==> src/rtl/pipe_hazard_ctrl.sv <==
// pipe_hazard_ctrl: ID-side hazard unit for the 5-stage core.
// Tracks in-flight destinations after ID, detects RAW hazards and produces
// stall / bubble / flush controls, EXE forwarding selects and event counters.
module pipe_hazard_ctrl #(
   parameter  int unsigned RFW       = 5,
   parameter  int unsigned NSTAGES   = 3,
   parameter  int unsigned FWD_EN    = 1,
   parameter  int unsigned WB_BYPASS = 1,
   parameter  int unsigned CNTW      = 16,
   localparam int unsigned SELW      = $clog2(NSTAGES + 1)
) (
   input  logic            clk,
   input  logic            start,
   input  logic            id_valid,
   input  logic [RFW-1:0]  id_rs1,
   input  logic [RFW-1:0]  id_rs2,
   input  logic            id_use1,
   input  logic            id_use2,
   input  logic [RFW-1:0]  id_rd,
   input  logic            id_we,
   input  logic            id_is_load,
   input  logic            exe_redirect,
   output logic            pc_stall,
   output logic            if_id_stall,
   output logic            id_exe_bubble,
   output logic            if_id_flush,
   output logic [SELW-1:0] fwd1_sel,
   output logic [SELW-1:0] fwd2_sel,
   output logic [CNTW-1:0] stall_cnt,
   output logic [CNTW-1:0] flush_cnt
);

   localparam logic [SELW-1:0] LAST_K = SELW'(NSTAGES - 1);

   // In-flight tracking entries: index 0 = EXE ... NSTAGES-1 = WB
   logic           r_v  [NSTAGES];
   logic [RFW-1:0] r_rd [NSTAGES];
   logic           r_we [NSTAGES];
   logic           r_ld [NSTAGES];

   logic [CNTW-1:0] r_stall_cnt;
   logic [CNTW-1:0] r_flush_cnt;

   // Per-operand view of the ID sources (0 = rs1, 1 = rs2)
   logic           w_use    [2];
   logic [RFW-1:0] w_rs     [2];
   logic           w_hit    [2];
   logic           w_hit_ld [2];
   logic [SELW-1:0] w_k     [2];
   logic           w_haz    [2];
   logic [SELW-1:0] w_sel   [2];

   logic w_stall;
   logic w_redir;
   logic w_issue;

   assign w_use[0] = id_use1;
   assign w_use[1] = id_use2;
   assign w_rs[0]  = id_rs1;
   assign w_rs[1]  = id_rs2;

   // Youngest matching entry per operand; oldest-first scan so younger hits overwrite
   always_comb begin
      for (int n = 0; n < 2; n++) begin
         w_hit[n]    = 1'b0;
         w_hit_ld[n] = 1'b0;
         w_k[n]      = '0;
         for (int k = int'(NSTAGES) - 1; k >= 0; k--) begin
            if (w_use[n] && (w_rs[n] != '0) && r_v[k] && r_we[k] && (r_rd[k] == w_rs[n])) begin
               w_hit[n]    = 1'b1;
               w_hit_ld[n] = r_ld[k];
               w_k[n]      = SELW'(k);
            end
         end
      end
   end

   // Hazard and forwarding decision per operand
   always_comb begin
      for (int n = 0; n < 2; n++) begin
         w_haz[n] = 1'b0;
         w_sel[n] = '0;
         if (w_hit[n]) begin
            if (FWD_EN != 0) begin
               // load result exists only after MEM: a load in EXE costs one bubble
               w_haz[n] = (w_k[n] == '0) && w_hit_ld[n];
               if (w_k[n] == LAST_K) begin
                  w_sel[n] = (WB_BYPASS != 0) ? '0 : SELW'(NSTAGES);
               end else begin
                  w_sel[n] = w_k[n] + SELW'(1);
               end
            end else begin
               w_haz[n] = (w_k[n] != LAST_K) || (WB_BYPASS == 0);
            end
         end
      end
   end

   assign w_stall = id_valid & (w_haz[0] | w_haz[1]) & ~start;
   assign w_redir = exe_redirect & ~start;
   assign w_issue = id_valid & ~w_stall & ~w_redir;

   // Redirect wins over stall; start silences everything
   assign pc_stall      = w_stall & ~w_redir;
   assign if_id_stall   = w_stall & ~w_redir;
   assign id_exe_bubble = w_stall | w_redir;
   assign if_id_flush   = w_redir;
   assign fwd1_sel      = start ? '0 : w_sel[0];
   assign fwd2_sel      = start ? '0 : w_sel[1];
   assign stall_cnt     = r_stall_cnt;
   assign flush_cnt     = r_flush_cnt;

   // Shift the tracking entries; entry 0 takes the issuing instruction or a bubble
   always_ff @(posedge clk) begin
      if (start) begin
         for (int k = 0; k < int'(NSTAGES); k++) begin
            r_v[k]  <= 1'b0;
            r_rd[k] <= '0;
            r_we[k] <= 1'b0;
            r_ld[k] <= 1'b0;
         end
      end else begin
         for (int k = 1; k < int'(NSTAGES); k++) begin
            r_v[k]  <= r_v[k-1];
            r_rd[k] <= r_rd[k-1];
            r_we[k] <= r_we[k-1];
            r_ld[k] <= r_ld[k-1];
         end
         r_v[0]  <= w_issue;
         r_rd[0] <= id_rd;
         r_we[0] <= id_we;
         r_ld[0] <= id_is_load;
      end
   end

   // Saturating stall / flush event counters
   always_ff @(posedge clk) begin
      if (start) begin
         r_stall_cnt <= '0;
         r_flush_cnt <= '0;
      end else begin
         if (pc_stall && (r_stall_cnt != '1)) begin
            r_stall_cnt <= r_stall_cnt + CNTW'(1);
         end
         if (w_redir && (r_flush_cnt != '1)) begin
            r_flush_cnt <= r_flush_cnt + CNTW'(1);
         end
      end
   end

endmodule
==> config.mk <==
export PLATFORM = ihp-sg13g2
export DESIGN_NAME = pipe_hazard_ctrl
export DESIGN_NICKNAME = d
export VERILOG_FILES = /design/src/rtl/pipe_hazard_ctrl.sv
export SDC_FILE = /design/constraint.sdc
export NUM_CORES = 1
export LEC_CHECK = 0
export BUFFER_PORTS_ARGS = -buffer_cell sg13g2_buf_4
export CORE_UTILIZATION = 40
export DETAILED_ROUTE_END_ITERATION = 7
export PLACE_DENSITY_LB_ADDON = 0.08
export SLEW_MARGIN = 20
export SYNTH_ARGS = -nofsm -noshare
export SYNTH_HDL_FRONTEND = slang
export SYNTH_SLANG_ARGS = --single-unit
==> constraint.sdc <==
create_clock -name clk -period 1.6 [get_ports clk]
set_clock_uncertainty 0.1 [all_clocks]
set_input_delay 0.08 -clock clk [delete_from_list [all_inputs] [get_ports clk]]
set_output_delay 0.08 -clock clk [all_outputs]
set_load 0.03 [all_outputs]
==> impl_metrics.py <==
metrics = {
    "die": {
        "rows": 28,
        "die_x_um": 144,
        "start_util": 0.416,
        "coreArea_mm2": 0.0115,
        "dieArea_mm2": 0.0209,
        "num_io_pins": 63,
        "n_tap_cell": 0,
        "fp.dieH_um": 144,
    },
    "setup_path": {
        "crit_path_start_kind": "register",
        "cp.required_ns": 1.42,
        "critPathKind": "reg2out",
        "reg2reg_from": "r_rd[0][4]",
        "r2r_setup_slack_ns": 0.07,
        "critPathMaxFanout": 5,
        "r2r_end": "stall_cnt[8]",
        "cp-end-kind": "output pin",
        "rr_worst_depth": 8,
        "cp.arrival_ns": 1.38,
    },
    "yosys": {
        "synth_top_area_share": 0.481,
        "ys_ff_latch": 47,
        "ys_top_cells_by_area": "dfrbpq_1, xor2_1, nor2_1, nor2b_1, mux2_1",
        "ys_dominant_reg_cell": "dfrbpq_1",
        "syn-instance-count": 294,
        "synth_cell_type_count": 32,
        "seq_area_frac_synth": 0.481,
        "ys_warn_count": 5,
        "syn_area_per_cell_um2": 16.3,
        "synth_top_area_cell": "dfrbpq_1",
        "netlist_area_mm2": 0.00479,
    },
    "power_and_ir_drop": {
        "p_seq_frac": 0.723,
        "internal_power_mw": 1.89,
        "power_switching_mw": 0.346,
        "p_comb_frac": 0.068,
        "p_sw_frac": 0.155,
        "power_density_mw_per_mm2": 347,
        "leakage_nw": 349,
        "clkPwrFrac": 0.208,
        "peakVddDrop_uv": 3270,
    },
    "global_route": {
        "grt-ovfl-total": 0,
        "grt_pass1_wl_um": 15600,
        "grt_max_degree": 9,
        "antenna_found_initial": 0,
        "groute.usage.overall": 0.0661,
        "grt_pass1_vias": 2325,
    },
    "layout": {
        "drive_above_1_share": 0.189,
        "final_area_mm2": 0.00645,
        "n_antenna_cell": 0,
        "fin_nets": 462,
        "syn2layout_area_growth_pct": 34.5,
        "fin_util": 0.559,
    },
    "timing": {
        "max_freq_ghz": 0.639,
        "drv_fanout": 0,
        "period_needed_ns": 1.56,
        "slew_viol_final": 0,
        "rsz0062_at_grt": "true",
        "hold_viol_final": 0,
        "slew_headroom": 0.866,
        "tightestPinTransition_ns": 0.336,
        "finalSetupViolations": 0,
        "min_period_over_period": 0.978,
        "setup_slack_ns": 0.0360,
    },
    "worst_hold_path": {
        "min_from": "exe_redirect",
        "min_path_type": "in2reg",
        "whs_path_depth": 5,
        "min_to": "flush_cnt[3]",
    },
    "clock_tree": {
        "clk_pin_slew_ns": 0.05,
        "cts_sinks": 47,
        "cts_max_level": 3,
        "cts-buffers-inserted": 9,
        "clock_latency_ns": 0.23,
        "clk_path_buf_depth": 2,
        "clock-root-buffer": "buf_4",
        "cts_tree": "done",
    },
    "placed_design": {
        "port_buffers": 62,
        "place_area_mm2": 0.00610,
        "dp_hpwl_um": 7790,
        "dp_slack_ns": 0.141,
        "gp_congestion": 0.490,
    },
    "drt": {
        "drtPass1Iterations": 5,
        "wl_per_cell_um": 22.2,
        "metal2_length_um": 5480,
        "metal4RoutedLength_um": 236,
        "drt-initial-drc-count": 212,
        "viasPerCell": 5.32,
        "drc_errors": 0,
        "wl_um": 9720,
        "wl_metal3_um": 4010,
        "ant_nets": 0,
        "num_vias": 2329,
    },
    "status": {
        "status": "complete, no violations",
    },
    "flow_run": {
        "max-cap-violations": 0,
    },
}
-- sequential cells by signal (all words and copies together), names as in the netlist --
signal     flops
r_v            2
stall_cnt     16
r_ld           1
r_we           2
r_rd          10
flush_cnt     16
-- cell usage in the layout, fill, tap and decap left out, types with 17 or more instances in the layout --
cell type | netlist | layout
buf_1 | 8 | 27
nor2b_1 | 22 | 22
buf_4 | 1 | 72
dfrbpq_1 | 47 | 46
inv_1 | 16 | 17
tiehi | 1 | 47
xor2_1 | 19 | 19
nand2_1 | 17 | 17
nor2_1 | 29 | 28
-- metal layers --
metal   vias up  share of wire  GRT usage
Metal2     1004           0.56      0.180
Metal5        -              0          0
Metal3       42           0.41     0.0941
Metal4        0          0.024    0.00110
Metal1     1283              -          -
-- how the worst max path moves through the flow --
stage	endpoint	startpoint
finish	id_exe_bubble	r_rd[0][4]
global route	id_exe_bubble	r_rd[0][4]
CTS	if_id_stall	r_rd[0][4]
detailed placement	stall_cnt[7]	r_rd[0][3]
global placement	stall_cnt[11]	id_rs2[2]
floorplan	pc_stall	r_rd[0][3]
-- cells by family after synthesis --
| logic type | share of synthesized area |
|---|---|
| AND/OR/NAND/NOR | 0.307 |
| AO/OA/AOI/OAI | 0.0538 |
| buffers and inverters | 0.0401 |
| other | 0.00151 |
| multiplexers | 0.0379 |
| XOR/XNOR | 0.0788 |
| flip-flops | 0.481 |
-- power groups by stage --
stage | Sequential [mW] | Clock (mW) | Combinational, mW
after detailed placement | 1.64 | 0 | 0.137
after global placement | 1.64 | 0 | 0.135
final | 1.62 | 0.467 | 0.153
after floorplan | 1.64 | 0 | 0.0690
after CTS | 1.62 | 0.485 | 0.151
after global routing | 1.62 | 0.536 | 0.168
-- worst max-delay path, cell delays in order, from the launching register on --
cell and delay, ns:
dfrbpq_2 0.20, or2_1 0.10, a221oi_1 0.19, a22oi_1 0.17, nand2b_2 0.16, o21ai_1 0.16, buf_4 0.16
-- area by class of cell --
cell class              instances  area, um2
repair buffers                 99       1250
clock inverters                 1       5.44
multi-input cells             219       2330
clock buffers                   9        131
inverters                      16       87.1
fillers                       658       5090
tie cells                      47        341
flip-flops and latches         47       2300
-- what timing repair did --
item / in CTS / in global routing
endpoints found under the hold margin: 8 / 0
pin swaps: 1 / 7
endpoints found under the setup margin: 3 / 8
setup buffers: 2 / 4
gates cloned: 0 / 0
resized for setup: 2 / 4
hold buffers: 8 / 0
-- through the flow --
stage	TNS [ns]	cells	hold slack, ns	power (mW)
floorplan	0	340	0.0701	1.71
global placement	0	414	0.135	1.77
detailed placement	0	414	0.134	1.78
CTS	0	434	0.0205	2.25
global route	-0.0806	438	0.0325	2.32
finish	0	438	0.0250	2.24
-- synth_stat cells, types with 7 or more instances --
cell and instances:
xor2_1 19, nor2b_1 22, inv_1 16, nor4_1 11, nor2_1 29, o21ai_1 10, nor3_1 15, and2_1 8
buf_1 8, xnor2_1 7, nand3_1 13, mux2_1 10, nand2_1 17, a21oi_1 14, dfrbpq_1 47, nand4_1 8
or2_1 8
No activity file was read; power rests on OpenSTA's default activity.
